**config.mk**
```make
export PLATFORM = asap7
export DESIGN_NAME = booth_mac_accum
export DESIGN_NICKNAME = d
export VERILOG_FILES = /design/src/rtl/booth_mac_accum_pkg.sv /design/src/rtl/booth_mac_accum_requant_sat.sv /design/src/rtl/booth_mac_accum.sv
export SDC_FILE = /design/constraint.sdc
export NUM_CORES = 1
export LEC_CHECK = 0
export BUFFER_PORTS_ARGS = -buffer_cell BUFx2_ASAP7_75t_R
export CAP_MARGIN = 0
export CORE_MARGIN = 1
export CORE_UTILIZATION = 42
export CORNER = BC
export CTS_BUF_LIST = BUFx4_ASAP7_75t_R BUFx8_ASAP7_75t_R
export CTS_CLUSTER_DIAMETER = 40
export CTS_CLUSTER_SIZE = 25
export DETAILED_ROUTE_END_ITERATION = 12
export PLACE_DENSITY = 0.6
export REMOVE_ABC_BUFFERS = 1
export SKIP_LAST_GASP = 1
export SYNTH_ARGS = -nofsm -noshare
export SYNTH_HDL_FRONTEND = slang
export SYNTH_SLANG_ARGS = --single-unit
```
**constraint.sdc**
```tcl
# times in ps, capacitances in fF
create_clock -name clk -period 820 [get_ports clk]
set_input_delay 164 -clock clk [delete_from_list [all_inputs] [get_ports clk]]
set_output_delay 164 -clock clk [all_outputs]
set_load 2 [all_outputs]
```
**src/rtl/booth_mac_accum_pkg.sv**
```systemverilog
// Shared types, default widths and the requantize/saturate helper for the MAC accumulate stage.
// Ports: none (package).
// Holds the FSM state type, parameter defaults and the sat_round() helper.
package booth_mac_accum_pkg;

  localparam int N_DEF     = 8;
  localparam int ACC_W_DEF = 32;
  localparam int SHIFT_DEF = 4;

  // Working width of sat_round(); callers sign-extend narrower sums into it.
  localparam int SAT_W = 64;

  typedef enum logic {
    ST_IDLE  = 1'b0,
    ST_ACCUM = 1'b1
  } state_t;

  // Takes a sum that already carries bias and the rounding half-LSB.
  // Floors by 'shift', optionally clamps negatives to zero, then clamps
  // into the signed n-bit range. Result is sign-extended to SAT_W bits.
  function automatic logic signed [SAT_W-1:0] sat_round(
    input logic signed [SAT_W-1:0] t,
    input int                      shift,
    input logic                    relu,
    input int                      n
  );
    logic signed [SAT_W-1:0] r;
    logic signed [SAT_W-1:0] hi;
    logic signed [SAT_W-1:0] lo;
    r  = t >>> shift;
    hi = (64'sd1 <<< (n - 1)) - 64'sd1;
    lo = -(64'sd1 <<< (n - 1));
    if (relu && r[SAT_W-1]) begin
      r = '0;
    end
    if (r > hi) begin
      r = hi;
    end else if (r < lo) begin
      r = lo;
    end
    return r;
  endfunction

endpackage

```
**src/rtl/booth_mac_accum_requant_sat.sv**
```systemverilog
// Combinational requantizer: bias add, round-half-up, arithmetic shift, optional ReLU, saturate to N bits.
// Latency: 0 cycles (pure combinational). Backpressure: none, no state.
// Ports: i_acc (ACC_W signed sum), i_bias (ACC_W signed bias), o_q (N-bit signed activation).
module booth_mac_accum_requant_sat
  import booth_mac_accum_pkg::*;
#(
  parameter int N       = N_DEF,
  parameter int ACC_W   = ACC_W_DEF,
  parameter int SHIFT   = SHIFT_DEF,
  parameter int RELU_EN = 1
) (
  input  logic [ACC_W-1:0] i_acc,
  input  logic [ACC_W-1:0] i_bias,
  output logic [N-1:0]     o_q
);

  // Half an output LSB, so the floor shift below rounds to nearest.
  localparam logic signed [ACC_W-1:0] RND = ACC_W'(64'd1 << (SHIFT - 1));

  logic signed [ACC_W-1:0] w_t;

  // Sum wraps at ACC_W bits before the shift, matching the accumulator.
  assign w_t = $signed(i_acc) + $signed(i_bias) + RND;
  assign o_q = N'(sat_round(64'(w_t), SHIFT, (RELU_EN != 0), N));

endmodule

```
**src/rtl/booth_mac_accum.sv**
```systemverilog
// Accumulates framed signed products into one dot product, then requantizes to an N-bit activation.
// Latency: result valid the cycle after the last beat is accepted; one beat per cycle.
// Backpressure: in_ready = ~(out_valid & ~out_ready); a held result freezes accumulation entirely.
// Ports: clk/rst_n; in_valid/in_ready/in_prod/in_first/in_last/bias (product stream);
//        out_valid/out_ready/out_data/out_terms (result); seq_err (framing error pulse).
module booth_mac_accum
  import booth_mac_accum_pkg::*;
#(
  parameter int N       = N_DEF,
  parameter int ACC_W   = ACC_W_DEF,
  parameter int SHIFT   = SHIFT_DEF,
  parameter int RELU_EN = 1
) (
  input  logic             clk,
  input  logic             rst_n,
  input  logic             in_valid,
  output logic             in_ready,
  input  logic [2*N-1:0]   in_prod,
  input  logic             in_first,
  input  logic             in_last,
  input  logic [ACC_W-1:0] bias,
  output logic             out_valid,
  input  logic             out_ready,
  output logic [N-1:0]     out_data,
  output logic [15:0]      out_terms,
  output logic             seq_err
);

  state_t                  r_state;
  state_t                  w_state_nxt;
  logic signed [ACC_W-1:0] r_acc;
  logic signed [ACC_W-1:0] w_acc_nxt;
  logic signed [ACC_W-1:0] w_prod_ext;
  logic [15:0]             r_term_cnt;
  logic [15:0]             w_term_cnt_nxt;
  logic                    w_seq_err_nxt;
  logic                    w_accept;
  logic                    r_out_valid;
  logic [N-1:0]            r_out_data;
  logic [15:0]             r_out_terms;
  logic                    r_seq_err;
  logic [N-1:0]            w_q;

  assign in_ready   = ~(r_out_valid & ~out_ready);
  assign w_accept   = in_valid & in_ready;
  assign w_prod_ext = ACC_W'($signed(in_prod));

  // Next-state / datapath. Without an accepted beat everything holds,
  // which is also how a held output freezes the accumulator.
  always_comb begin
    w_state_nxt    = r_state;
    w_acc_nxt      = r_acc;
    w_term_cnt_nxt = r_term_cnt;
    w_seq_err_nxt  = 1'b0;
    if (w_accept) begin
      if (in_first || (r_state == ST_IDLE)) begin
        // A new frame; an open sum (if any) is abandoned.
        w_acc_nxt      = w_prod_ext;
        w_term_cnt_nxt = 16'd1;
        w_seq_err_nxt  = (in_first && (r_state == ST_ACCUM)) ||
                         (!in_first && (r_state == ST_IDLE));
      end else begin
        w_acc_nxt      = r_acc + w_prod_ext;
        w_term_cnt_nxt = (r_term_cnt == 16'hFFFF) ? r_term_cnt : r_term_cnt + 16'd1;
      end
      w_state_nxt = in_last ? ST_IDLE : ST_ACCUM;
    end
  end

  // Requantize the sum that includes this cycle's beat.
  booth_mac_accum_requant_sat #(
    .N      (N),
    .ACC_W  (ACC_W),
    .SHIFT  (SHIFT),
    .RELU_EN(RELU_EN)
  ) u_requant (
    .i_acc (w_acc_nxt),
    .i_bias(bias),
    .o_q   (w_q)
  );

  always_ff @(posedge clk or negedge rst_n) begin
    if (!rst_n) begin
      r_state    <= ST_IDLE;
      r_acc      <= '0;
      r_term_cnt <= '0;
    end else begin
      r_state    <= w_state_nxt;
      r_acc      <= w_acc_nxt;
      r_term_cnt <= w_term_cnt_nxt;
    end
  end

  // Output register: loading a new result takes priority over draining,
  // so a last beat arriving as the old result leaves keeps out_valid high.
  always_ff @(posedge clk or negedge rst_n) begin
    if (!rst_n) begin
      r_out_valid <= 1'b0;
      r_out_data  <= '0;
      r_out_terms <= '0;
      r_seq_err   <= 1'b0;
    end else begin
      r_seq_err <= w_seq_err_nxt;
      if (w_accept && in_last) begin
        r_out_valid <= 1'b1;
        r_out_data  <= w_q;
        r_out_terms <= w_term_cnt_nxt;
      end else if (out_ready) begin
        r_out_valid <= 1'b0;
      end
    end
  end

  assign out_valid = r_out_valid;
  assign out_data  = r_out_data;
  assign out_terms = r_out_terms;
  assign seq_err   = r_seq_err;

endmodule

```
# Word-level counts from Yosys, hierarchy flattened

Cells that the tools add are included.

Flip-flop bits (word level): 75
Input port bits: 54
Word-level logic and storage cells: 39

Bitwise logic cells: 5
Muxes and demuxes: 13
Magnitude comparators: 2
$add $sub $neg: 4
Equal/unequal tests: 1
Reduce and logical (&&, ||, !) cells: 7

Operators with widths:

| kind                    | count |
|---|---|
| $mux W32                | 2 |
| $mux W16                | 3 |
| $add A32 B16 Y32        | 1 |
| $add A32 B32 Y32        | 1 |
| $add A32 B5 Y32 const B | 1 |
| $lt A28 B8 Y1 const B   | 1 |
| $gt A27 B7 Y1 const B   | 1 |
| $mux W27                | 1 |
| $add A16 B1 Y16 const B | 1 |
| $eq A16 B16 Y1 const B  | 1 |
| $mux W8                 | 2 |
| $mux W1                 | 5 |
| $logic_and A1 B1 Y1     | 3 |
| $not A1 Y1              | 3 |
| $and A1 B1 Y1           | 2 |
| $logic_or A1 B1 Y1      | 2 |
| $reduce_bool A2 Y1      | 1 |
| $logic_not A1 Y1        | 1 |

# Depth between registers and ports, before layout

Gate-level depths: netlist of the first run.

Depth after elaboration: 11
Gate-level depth with buffers: 23
Depth with buffers taken out: 23

# By module

A second synthesis of the first run with hierarchy kept.

Cell total of the unflattened synthesis: 1163
Area, all modules: 144.211 sq um

Modules (own cells, without submodules):

| module                      | cells each | instances | area an instance (sq um) |
|---|---|---|---|
| booth_mac_accum             | 682        | 1         | 87.538 |
| booth_mac_accum_requant_sat | 481        | 1         | 56.672 |

# Worst setup path after synthesis of the first run

Ideal clock, no wire load.

Kind: input-to-reg
Start point: input port in_prod[0]
End point: register r_out_data[0] (netlist: out_data[0])
Setup time: 5.9 ps
Slack: 168.2 ps
Stages on the path: 21
Arrival: 645.9 ps
Path through: AND2x2 > FAx1 > NAND2x1 > OA211x2 > AO21x1 > MAJx2 > MAJx2 > AND2x2 > FAx1 > INVx1 > MAJx2 > AO221x1 > AO32x1 > OA211x2 > AO21x1 > XNOR2x2 > AO221x1 > OR5x1 > OR5x1 > OR5x1 > OA211x2

Longest elaborated chain between the ends: 9
Elaborated cells on any way between the ends: 10
Classes of those cells: add/sub (3); order compare (2); mux (5)

RTL lines:

| item                         | line                              | text |
|---|---|---|
| start: declaration           | booth_mac_accum.sv:18             | `input logic [2*N-1:0] in_prod,` |
| $add A32 B16 Y32 *           | booth_mac_accum.sv:63             | `w_acc_nxt = r_acc + w_prod_ext;` |
| $mux W32 *                   | booth_mac_accum.sv:56             | `if (in_first \|\| (r_state == ST_IDLE)) begin` |
| $mux W32 *                   | booth_mac_accum.sv:55             | `if (w_accept) begin` |
| named net u_requant.i_acc[1] | booth_mac_accum_requant_sat.sv:12 | `input logic [ACC_W-1:0] i_acc,` |
| $add A32 B32 Y32 *           | booth_mac_accum_requant_sat.sv:23 | `assign w_t = $signed(i_acc) + $signed(i_bias) + RND;` |
| $add A32 B5 Y32 *            | booth_mac_accum_requant_sat.sv:23 |  |
| $mux W27 *                   | booth_mac_accum_pkg.sv:33         | `if (relu && r[SAT_W-1]) begin` |
| $lt A28 B8 Y1                | booth_mac_accum_pkg.sv:38         | `end else if (r < lo) begin` |
| $mux W8                      | booth_mac_accum_pkg.sv:38         |  |
| $mux W8 *                    | booth_mac_accum_pkg.sv:36         | `if (r > hi) begin` |
| end signal: assignment       | booth_mac_accum.sv:106            | `r_out_data <= w_q;` |
| end: declaration             | booth_mac_accum.sv:39             | `logic [N-1:0] r_out_data;` |

Mark *: on every way through the listed nets, which the timed path passes. The rest lies on a longest branch.
A chain may end at the register's enable or synchronous reset.

# Final worst setup path of the first run

Start point: input port in_first
End point: register r_out_data[0] (netlist: out_data[0])

Longest elaborated chain between the ends: 9
Elaborated cells on any way between the ends: 10
Classes of those cells: add/sub (2); order compare (2); mux (5); reduce/logical (1)

RTL lines:

| item                 | line                              | text |
|---|---|---|
| start: declaration   | booth_mac_accum.sv:19             | `input logic in_first,` |
| $logic_or A1 B1 Y1 * | booth_mac_accum.sv:56             |  |
| $mux W32 *           | booth_mac_accum.sv:56             |  |
| $mux W32 *           | booth_mac_accum.sv:55             |  |
| $add A32 B32 Y32 *   | booth_mac_accum_requant_sat.sv:23 |  |
| $add A32 B5 Y32 *    | booth_mac_accum_requant_sat.sv:23 |  |
| $mux W27 *           | booth_mac_accum_pkg.sv:33         |  |
| $lt A28 B8 Y1        | booth_mac_accum_pkg.sv:38         |  |
| $mux W8              | booth_mac_accum_pkg.sv:38         |  |
| $mux W8 *            | booth_mac_accum_pkg.sv:36         |  |

Every way passes the cells marked *; elsewhere a longest branch is shown, timed or not.

==> results.yml, run 1 <==
die:
  die-area_sq_um: 455.2
  pin_count: 81
  core.rowCount: 71
  initial_core_util: 0.4249
  fp.dieW_um: 21.34
  core_area_sq_um: 369.6
  die_h_um: 21.34
drt:
  drc_errors: 0
  vias: 12830
  drt_wl_total_mm: 3.945
  first_iter_violations: 239
  viasPerCell: 8.417
  wl_per_cell_um: 2.589
  ant_nets: 0
  firstDrtPassIters: 4
clock_tree:
  cts_sinks: 74
  clk_pin_slew_worst_paths_ps: 20
  cts_tree: "built"
  ctsHtreeMaxLevel: 3
  clock_path_buffers: 2
  postCtsSetupBuffers: 0
  cts_made_buffers: 9
  cts_root_buf: "BUFx4"
  cts_resized: 0
  clkLatencyLatePin_ps: 50
  ctsHoldBuffers: 0
critical_path:
  worstSetupStartpointType: "input port"
  critPathArrivalTime_ps: 715
  crit_buf_inv: 2
  crit_family: "simple AND/OR/NAND/NOR gates"
  crit_required_ps: 864
  critPathMaxFanout: 27
  cp_common_cell: "OA211x2"
  slowest_delay_ps: 55
  critPathKind: "input port to flop"
  crit_path_top_delay_cell: "AND2x2"
  crit_path_end_kind: "flop"
  path_cells: "BUFx2 -> NOR2x1 -> AND2x2 -> BUFx3 -> NAND2x1 -> NOR2x1 -> OA211x2 -> AOI211x1 -> AO21x1 -> AOI211x1 -> OR4x1 -> AND3x1 -> OA211x2 -> OR3x1 -> OR2x2 -> AO32x1 -> OR5x1 -> OR5x1 -> OA211x2"
power_and_ir_drop:
  switching_power_uw: 480.7
  ir_drop_uv: 1240
  p_int_uw: 540.7
  power_uw: 1022
  power.clock.fraction: 0.085
  combPwrFrac: 0.742
  power.density_nw_per_um2: 6113
  netSwitchingFraction: 0.4706
  cellLeakagePower_uw: 0.1022
  p_seq_frac: 0.173
finish:
  mostFrequentLayoutCells: "INVx1 (106), AO21x1 (105), AND2x2 (94)"
  layout-drive-gt1-share: 0.3821
  fin_nets: 1434
  diodes: 0
  fin_cells: 1524
  final_common_cell: "INVx1"
  area_growth_pct: 6.425
sta:
  tns_ps: 0
  rsz0062_at_grt: "false"
  setup_viol: 0
  finalCritPeriodShare: 0.8188
  hold_ws_ps: 41.26
  min_period_ps: 671.4
  tightest_slew_ps: 132.6
  fin_skew_ps: 4.096
  final_hold_viol_count: 0
  max_freq_mhz: 1489
  maxSlewViolCount: 0
  max-slew-margin-rel: 0.5857
global_routing:
  grt_pass1_vias: 11250
  grt_pass1_wl_mm: 6.002
  use_m2: 0.2489
  grt_overflow_total: 0
  grt.m3_usage: 0.2114
  grt_use_total: 0.1024
  grt_max_degree: 48
  use_m4: 0.01782
  busiest_layer: "M2"
placement:
  port_buffers: 79
  dp_cells: 1509
  gp_congestion: 0.6104
  hpwlAfterDp_mm: 3.108
synthesis:
  synthFlopType: "DFFASRHQNx1"
  ys_types: 49
  syn_area_per_cell_sq_um: 0.1231
  synth_area_sq_um: 157.0
  synth_warnings: 1
  ys_ff_latch: 74
  netlist_instances: 1276
  async_reset_ff_frac: 1.000
  yosysSeqAreaShare: 0.1786
status:
  status: "finished clean"
worst_hold_path:
  worstHoldPathType: "flop to flop"
run:
  cap_violations: 0
-- cells in the mapped netlist, types with 7 or more instances --
| master | n | share of area |
|---|---|---|
| AND2x2 | 94 | 0.052 |
| AND3x1 | 70 | 0.039 |
| AND4x1 | 50 | 0.032 |
| AND5x1 | 7 | 0.0052 |
| AO211x2 | 18 | 0.027 |
| AO21x1 | 105 | 0.058 |
| AO221x1 | 16 | 0.015 |
| AO22x1 | 19 | 0.016 |
| AO31x2 | 13 | 0.019 |
| AO32x1 | 18 | 0.013 |
| AOI211x1 | 12 | 0.013 |
| AOI21x1 | 31 | 0.023 |
| AOI22x1 | 9 | 0.0084 |
| BUFx2 | 56 | 0.026 |
| BUFx3 | 10 | 0.0056 |
| DFFASRHQNx1 | 74 | 0.18 |
| INVx1 | 106 | 0.030 |
| MAJx2 | 21 | 0.018 |
| NAND2x1 | 79 | 0.044 |
| NAND3x1 | 10 | 0.010 |
| NOR2x1 | 25 | 0.014 |
| OA211x2 | 54 | 0.040 |
| OA21x2 | 43 | 0.028 |
| OA31x2 | 16 | 0.022 |
| OAI21x1 | 30 | 0.022 |
| OR2x2 | 29 | 0.016 |
| OR3x1 | 50 | 0.028 |
| OR4x1 | 35 | 0.023 |
| OR5x1 | 12 | 0.0089 |
| XNOR2x2 | 79 | 0.081 |
| XOR2x2 | 44 | 0.045 |
-- through the flow --
stage          utilization  setup slack [ps]  instance area, sq um
4_1_cts             0.4522             159.0                 167.1
3_3_place_gp        0.4478             114.2                 165.5
3_5_place_dp        0.4478             107.7                 165.5
6_report            0.4522             148.6                 167.1
2_1_floorplan            -             102.2                 154.9
5_1_grt             0.4522             139.0                 167.1
-- registers in the layout, indices dropped and copies added, names as in the netlist --
signal	flops
out_data	7
out_terms	16
out_valid	1
r_acc	32
r_state	1
r_term_cnt	16
seq_err	1
-- per-layer routing --
| layer | wire length (um) | part of all wire |
|---|---|---|
| M3 | 1958 | 0.50 |
| M4 | 322 | 0.082 |
| M6 | 0 | 0 |
| M7 | 0 | 0 |
| M2 | 1582 | 0.40 |
| M5 | 81 | 0.021 |
-- worst reg2reg max path, stage by stage (launching register included) --
cell and delay, ps:
DFFASRHQNx1 61, NOR2x1 50, AND2x2 58, BUFx3 45
NAND2x1 27, NOR2x1 9, OA211x2 28, AOI211x1 24
AO21x1 31, AOI211x1 16, OR4x1 34, AND3x1 15
OA211x2 22, OR3x1 29, OR2x2 20, AO32x1 21
OR5x1 30, OR5x1 51, OA211x2 37
-- kinds of logic (layout without fill, tap and decap cells) --
family          count (synthesis)  in the layout  synth area share
flops                          74             74            0.1786
other cells                     2             75         0.0005571
buf+inv                       180            213           0.06537
fa+ha+maj                      23             23           0.02015
xor+xnor                      127            127            0.1301
simple gates                  469            469            0.2805
compound gates                401            401            0.3247
-- layout make-up --
| cell class | instances | area, sq um |
|---|---|---|
| Sequential cell | 74 | 28.05 |
| Timing Repair Buffer | 87 | 6.459 |
| Inverter | 111 | 4.928 |
| Fill cell | 2019 | 202.4 |
| Multi-Input combinational cell | 1020 | 118.6 |
| Clock inverter | 6 | 0.7144 |
| Tap cell | 142 | 4.141 |
| Clock buffer | 9 | 0.9185 |
| Tie cell | 75 | 3.281 |
-- worst paths after layout --
kind	startpoint	endpoint	slack, ps	cells past startpoint
worst max-delay path	in_first	out_data[0]	149	19
worst min-delay path	out_terms[13]	out_terms[13]	41	1
worst max register to register	r_state	out_data[0]	209	18
worst min register to register	out_terms[13]	out_terms[13]	41	1
max in group asynchronous	rst_n	r_term_cnt[5]	602	2
min in group asynchronous	rst_n	r_acc[11]	121	1
-- power groups by stage --
stage / clock [uW] / combinational [uW] / sequential [uW]
floorplan: 0 / 658 / 173
global placement: 0 / 753 / 179
detailed placement: 0 / 754 / 179
CTS: 88.2 / 756 / 176
global route: 92.1 / 787 / 178
finish: 86.7 / 758 / 176
Note: power is estimated with default switching activity, not from simulation.
==> inputs of run 2 (changes only) <==
--- a/config.mk
+++ b/config.mk
@@ -5,6 +5,7 @@
 export SDC_FILE = /design/constraint.sdc
 export NUM_CORES = 1
 export LEC_CHECK = 0
+export ABC_AREA = 1
 export BUFFER_PORTS_ARGS = -buffer_cell BUFx2_ASAP7_75t_R
 export CAP_MARGIN = 0
 export CORE_MARGIN = 1
==> constraint.sdc (replaced) <==
# times in ps, capacitances in fF
create_clock -name clk -period 680 [get_ports clk]
set_input_delay 136 -clock clk [delete_from_list [all_inputs] [get_ports clk]]
set_output_delay 136 -clock clk [all_outputs]
set_load 2 [all_outputs]
==> run 2 against run 1 <==
- die area grew 5.6%
- worst setup slack worse by 37 ps
- sequential cell count unchanged
- critical path type unchanged
- highest routed layer unchanged
==> results.yml, run 2 <==
global_routing:
  use_m4: 0.01648
  use_m2: 0.2316
  grt_use_total: 0.09274
  grt.m3_usage: 0.1833
  grt_pass1_vias: 11320
  grt_overflow_total: 0
  busiest_layer: "M2"
  grt_max_degree: 44
  grt_pass1_wl_mm: 5.710
synthesis:
  synth.most_common_cell: "INVx1"
  yosysSeqAreaShare: 0.1683
  synth_top_area_share: 0.1683
  netlist_instances: 1515
  yosys-top-cells-count: "INVx1 (269), NOR2x1 (210), NAND2x1 (202)"
  synth_area_leader_cell: "DFFASRHQNx1"
  synthFlopType: "DFFASRHQNx1"
  synth_area_sq_um: 166.7
  syn_area_per_cell_sq_um: 0.1100
  synth_warnings: 1
  ys_ff_latch: 74
  synthTopCellsByArea: "DFFASRHQNx1 (17%), OAI21x1 (14%), AOI21x1 (12%)"
  ys_types: 39
  async_reset_ff_frac: 1.000
sta:
  tns_ps: 0
  layout_setup_ws_ps: 111.3
  rsz0062_at_grt: "false"
  finalCritPeriodShare: 0.8364
  tightest_slew_ps: 146.3
  max-slew-margin-rel: 0.5427
  setup_viol: 0
  min_period_ps: 568.7
  fin_skew_ps: 3.588
  maxSlewViolCount: 0
  final_hold_viol_count: 0
  max_freq_mhz: 1758
drt:
  drt_wl_total_mm: 3.574
  ant_nets: 0
  wl_per_cell_um: 1.976
  first_iter_violations: 139
  vias: 12270
  firstDrtPassIters: 5
  viasPerCell: 6.785
  drc_errors: 0
power_and_ir_drop:
  p_int_uw: 569.8
  netSwitchingFraction: 0.5627
  power.clock.fraction: 0.081
  switching_power_uw: 733.4
  combPwrFrac: 0.768
  ir_drop_uv: 1551
  cellLeakagePower_uw: 0.1012
  power.density_nw_per_um2: 7254
  p_seq_frac: 0.151
placement:
  hpwlAfterDp_mm: 3.098
  dp_cells: 1794
  port_buffers: 79
  gp_congestion: 0.5797
  place_ws_ps: 62.40
clock_tree:
  cts_made_buffers: 9
  ctsHoldBuffers: 0
  ctsHtreeMaxLevel: 3
  cts_resized: 0
  clock_path_buffers: 2
  clkLatencyLatePin_ps: 51
  postCtsSetupBuffers: 0
  cts_root_buf: "BUFx4"
  clk_pin_slew_worst_paths_ps: 19
  cts_sinks: 74
  cts_tree: "built"
finish:
  fin_nets: 1715
  final_common_cell: "INVx1"
  largest_reg_flops: 32
  mostFrequentLayoutCells: "INVx1 (269), NOR2x1 (210), NAND2x1 (202), OAI21x1 (196), AOI21x1 (170)"
  area_growth_pct: 7.766
  diodes: 0
  largest-register: "r_acc"
  layout-drive-gt1-share: 0.1954
  fin_cells: 1809
worst_hold_path:
  min_from: "out_data[3]"
  worstHoldPathType: "flop to flop"
  min_path_cells: 1
  hold_end: "out_data[3]"
die:
  initial_core_util: 0.4257
  fp.dieW_um: 21.92
  die_h_um: 21.92
  core_area_sq_um: 391.7
  die-area_sq_um: 480.6
  pin_count: 81
  core.rowCount: 73
critical_path:
  critPathMaxFanout: 22
  r2r_slack_ps: 170
  r2r-start: "r_acc[0]"
  crit_required_ps: 715
  critPathKind: "input port to flop"
  critPathLaunch: "in_prod[15]"
  worstSetupStartpointType: "input port"
  crit_path_end_kind: "flop"
  critPathArrivalTime_ps: 604
  worstReg2RegEnd: "out_data[2]"
  reg2reg_depth: 25
status:
  status: "finished clean"
run:
  cap_violations: 0
-- run 2: cell types whose count changed after synthesis, moves of 53 or more --
| cell | previous run | this run |
|---|---|---|
| INVx1 | 106 | 269 |
| NOR2x1 | 25 | 210 |
| AOI21x1 | 31 | 170 |
| OAI21x1 | 30 | 196 |
| NAND2x1 | 79 | 202 |
| AND3x1 | 70 | 13 |
| XNOR2x2 | 79 | 26 |
| AO21x1 | 105 | 52 |
-- run 2: power groups by stage --
stage / Sequential [uW] / Clock (uW) / Combinational [uW]
after floorplan: 196 / 0 / 892
after global placement: 201 / 0 / 998
after detailed placement: 200 / 0 / 1010
after CTS: 197 / 108 / 1010
after global routing: 200 / 113 / 1050
final: 197 / 105 / 1000
-- run 2: stage by stage --
step	utilization	total power (uW)	cell area, sq um	hold slack (ps)
final	0.4587	1303	179.7	40.37
after detailed placement	0.4551	1205	178.2	39.73
after CTS	0.4587	1311	179.7	40.33
after global routing	0.4587	1363	179.7	41.70
after floorplan	-	1088	167.6	38.29
after global placement	0.4551	1199	178.2	40.20
-- run 2: critical path, stage by stage --
cell,delay (ps)
BUFx2,43
XOR2x2,46
INVx2,11
NAND2x1,13
NOR2x1,16
AND2x2,19
INVx1,8
OAI21x1,16
NOR2x1,12
OAI21x1,14
AOI21x1,19
INVx1,22
OAI21x1,12
NAND2x1,19
NOR2x1,27
NAND2x1,26
NOR2x1,12
NAND2x1,10
NAND2x1,9
XOR2x2,21
OAI21x1,7
NOR2x1,11
AOI21x1,21
NOR2x2,23
AOI22x1,15
-- run 2: cells by family (layout without fill, tap and decap cells) --
family	after synthesis	count (layout)	share of synthesized area
AND/OR/NAND/NOR	552	552	0.3192
other	2	75	0.0005247
AO/OA/AOI/OAI	475	475	0.3244
buffers and inverters	312	387	0.09060
flip-flops	74	74	0.1683
XOR/XNOR	98	98	0.09453
adder cells (fa/ha/maj)	2	2	0.002449
-- run 2: worst max path at each step --
stage,end,cells past startpoint
CTS,out_data[1],25
global route,out_data[1],25
global placement,out_data[1],25
detailed placement,out_data[3],25
floorplan,out_data[1],23
finish,out_data[2],25
-- run 2: metal layers --
| layer | wire length (um) | part of all wire | up-vias |
|---|---|---|---|
| M1 | - | - | 5005 |
| M2 | 1522 | 0.43 | 6763 |
| M3 | 1741 | 0.49 | 439 |
| M4 | 235 | 0.066 | 67 |
| M5 | 75 | 0.021 | 0 |
| M6 | 0 | 0 | 0 |
| M7 | 0 | 0 | - |
-- run 2: cell type report --
| class | instances | area, sq um |
|---|---|---|
| clock inverters | 6 | 0.5103 |
| well taps | 146 | 4.257 |
| multi-input cells | 1127 | 123.5 |
| inverters | 286 | 12.80 |
| clock buffers | 9 | 0.9185 |
| repair buffers | 86 | 6.371 |
| flip-flops and latches | 74 | 28.05 |
| tie cells | 75 | 3.281 |
| fillers | 2206 | 212.0 |
==> inputs of run 3 (changes only) <==
--- a/config.mk
+++ b/config.mk
@@ -5,7 +5,7 @@
 export SDC_FILE = /design/constraint.sdc
 export NUM_CORES = 1
 export LEC_CHECK = 0
-export ABC_AREA = 1
+export ABC_AREA = 0
 export BUFFER_PORTS_ARGS = -buffer_cell BUFx2_ASAP7_75t_R
 export CAP_MARGIN = 0
 export CORE_MARGIN = 1
==> constraint.sdc (replaced) <==
# times in ps, capacitances in fF
create_clock -name clk -period 580 [get_ports clk]
set_input_delay 116 -clock clk [delete_from_list [all_inputs] [get_ports clk]]
set_output_delay 116 -clock clk [all_outputs]
set_load 2 [all_outputs]
==> run 3 against run 2 <==
- register-to-register slack worse by 150 ps
- worst setup slack got worse by 100 ps
- clock skew increased by 1.2 ps
- clock power rose by 34%
- global-route usage grew 1.6 points
- cell count fell by 1.1%
- clock-buffer cell count is 1 higher
- first-iteration DRC count up 120%
- die area decreased by 5.3%
- critical endpoint unchanged
==> results.yml, run 3 (synthesis results as in run 1) <==
finish:
  fillers: 2087
  mostFrequentLayoutCells: "BUFx3 (253), INVx1 (106), AO21x1 (104), AND2x2 (92)"
  largest-register: "r_acc"
  final_common_cell: "BUFx3"
  fin_cells: 1790
  area_growth_pct: 22.31
  diodes: 0
  final_util: 0.5197
  fin_nets: 1699
  layout-drive-gt1-share: 0.4830
  largest_reg_flops: 32
placement:
  dp_cells: 1774
  port_buffers: 79
  gp_congestion: 0.5919
  hpwlAfterDp_mm: 3.402
sta:
  rsz0062_at_grt: "true"
  max_freq_mhz: 1745
  finalCritPeriodShare: 0.9880
  tightest_slew_ps: 144.2
  maxSlewViolCount: 0
  tns_ps: 0
  setup_viol: 0
  hold_ws_ps: 40.54
  fin_skew_ps: 4.761
  max-slew-margin-rel: 0.5495
  min_period_ps: 573.0
  final_hold_viol_count: 0
drt:
  first_iter_violations: 299
  drc_errors: 0
  firstDrtPassIters: 4
  wl_m2_mm: 1.627
  drt_wl_total_mm: 4.128
  ant_nets: 0
  wl_m3_mm: 2.081
  vias: 13890
  m4_length_um: 357
  viasPerCell: 7.761
  wl_per_cell_um: 2.306
critical_path:
  critPathLaunch: "in_prod[0]"
  critPathKind: "input port to flop"
  worstSetupStartpointType: "input port"
  critPathArrivalTime_ps: 618
  crit_required_ps: 625
  critPathMaxFanout: 7
  crit_path_end_kind: "flop"
  r2r-start: "r_acc[0]"
worst_hold_path:
  min_from: "out_terms[13]"
  worstHoldPathType: "flop to flop"
die:
  die-area_sq_um: 455.2
  core_area_sq_um: 369.6
  die_h_um: 21.34
  fp.dieW_um: 21.34
  initial_core_util: 0.4249
  core.rowCount: 71
  pin_count: 81
clock_tree:
  ctsHoldBuffers: 0
  clkLatencyLatePin_ps: 51
  clk_pin_slew_worst_paths_ps: 21
  clock_path_buffers: 2
  cts_root_buf: "BUFx4"
  cts_made_buffers: 9
  ctsHtreeMaxLevel: 3
  postCtsSetupBuffers: 0
  cts_tree: "built"
  cts_sinks: 74
run:
  cap_violations: 0
global_routing:
  grt_overflow_total: 0
  grt_use_total: 0.1083
  grt_max_degree: 41
  grt_pass1_vias: 12360
  grt_pass1_wl_mm: 6.346
status:
  status: "finished clean"
power_and_ir_drop:
  ir_drop_uv: 2296
  power.density_nw_per_um2: 8860
  power_uw: 1702
  cellLeakagePower_uw: 0.1256
[run 3: cell count changes in the layout (fill, tap and decap cells not counted), sizes merged, moves of 50 or more]
cell and delta:
AND4 +50, AND2 +50, OAI21 -166, AOI21 -139
AND3 +57, OA211 +52, BUF +267, XNOR2 +55
AO21 +53, INV -176, NAND2 -142, NOR2 -191
[run 3: final cells by class]
| type | instances | area (sq um) | area share |
|---|---|---|---|
| clock buffers | 10 | 1.094 | 0.005693 |
| clock inverters | 6 | 0.8019 | 0.004175 |
| inverters | 111 | 4.928 | 0.02566 |
| multi-input cells | 1020 | 118.8 | 0.6184 |
| flip-flops and latches | 74 | 28.05 | 0.1461 |
| well taps | 142 | 4.141 | 0.02156 |
| tie cells | 75 | 3.281 | 0.01708 |
| repair buffers | 352 | 31.00 | 0.1614 |
[run 3: metrics by stage]
| step | setup slack, ps | area (sq um) |
|---|---|---|
| 2_1_floorplan | -89.76 | 154.9 |
| 3_3_place_gp | -59.16 | 189.8 |
| 3_5_place_dp | -63.93 | 189.8 |
| 4_1_cts | 1.388 | 191.7 |
| 5_1_grt | -2.281 | 192.1 |
| 6_report | 6.970 | 192.1 |
[run 3: final timing paths]
kind,cells past startpoint,end,slack (ps)
setup / recovery,23,out_data[2],7
hold / removal,1,out_terms[13],41
setup reg to reg,23,out_data[2],21
hold reg to reg,1,out_terms[13],41
max in group asynchronous,2,r_acc[23],402
min in group asynchronous,1,r_acc[10],83
[run 3: layer usage]
layer | track usage | part of all wire
M5 | 0.01385 | 0.015
M7 | 0 | 0
M3 | 0.2295 | 0.50
M2 | 0.2589 | 0.39
M6 | 0 | 0
M4 | 0.02013 | 0.086
[run 3: critical path, stage by stage]
cell and delay [ps]:
BUFx12f 9, AND2x4 13, FAx1 37, NAND2x1 8, OA211x2 28, AO21x1 18, MAJx2 19, MAJx2 20
AND2x4 14, FAx1 14, INVx1 15, MAJx2 23, AO221x1 23, AO32x1 24, OA211x2 31, OA222x2 28
OA211x2 26, OA21x2 20, OR2x2 17, AO21x1 15, XOR2x2 19, OR5x2 42, OA211x2 29
[run 3: power by group]
part / leakage [uW] / internal (uW) / total [uW] / switching [uW]
registers: 0.00819 / 196 / 248 / 52.2
logic: 0.116 / 713 / 1310 / 600
clock network: 0.00130 / 53.2 / 141 / 87.4
total: 0.126 / 962 / 1700 / 740
[run 3: what timing repair did]
action                     4_1_cts  5_1_grt
gates resized for setup          1        7
hold endpoints to repair         0        0
pin swaps                        1       21
setup endpoints to repair        7        7
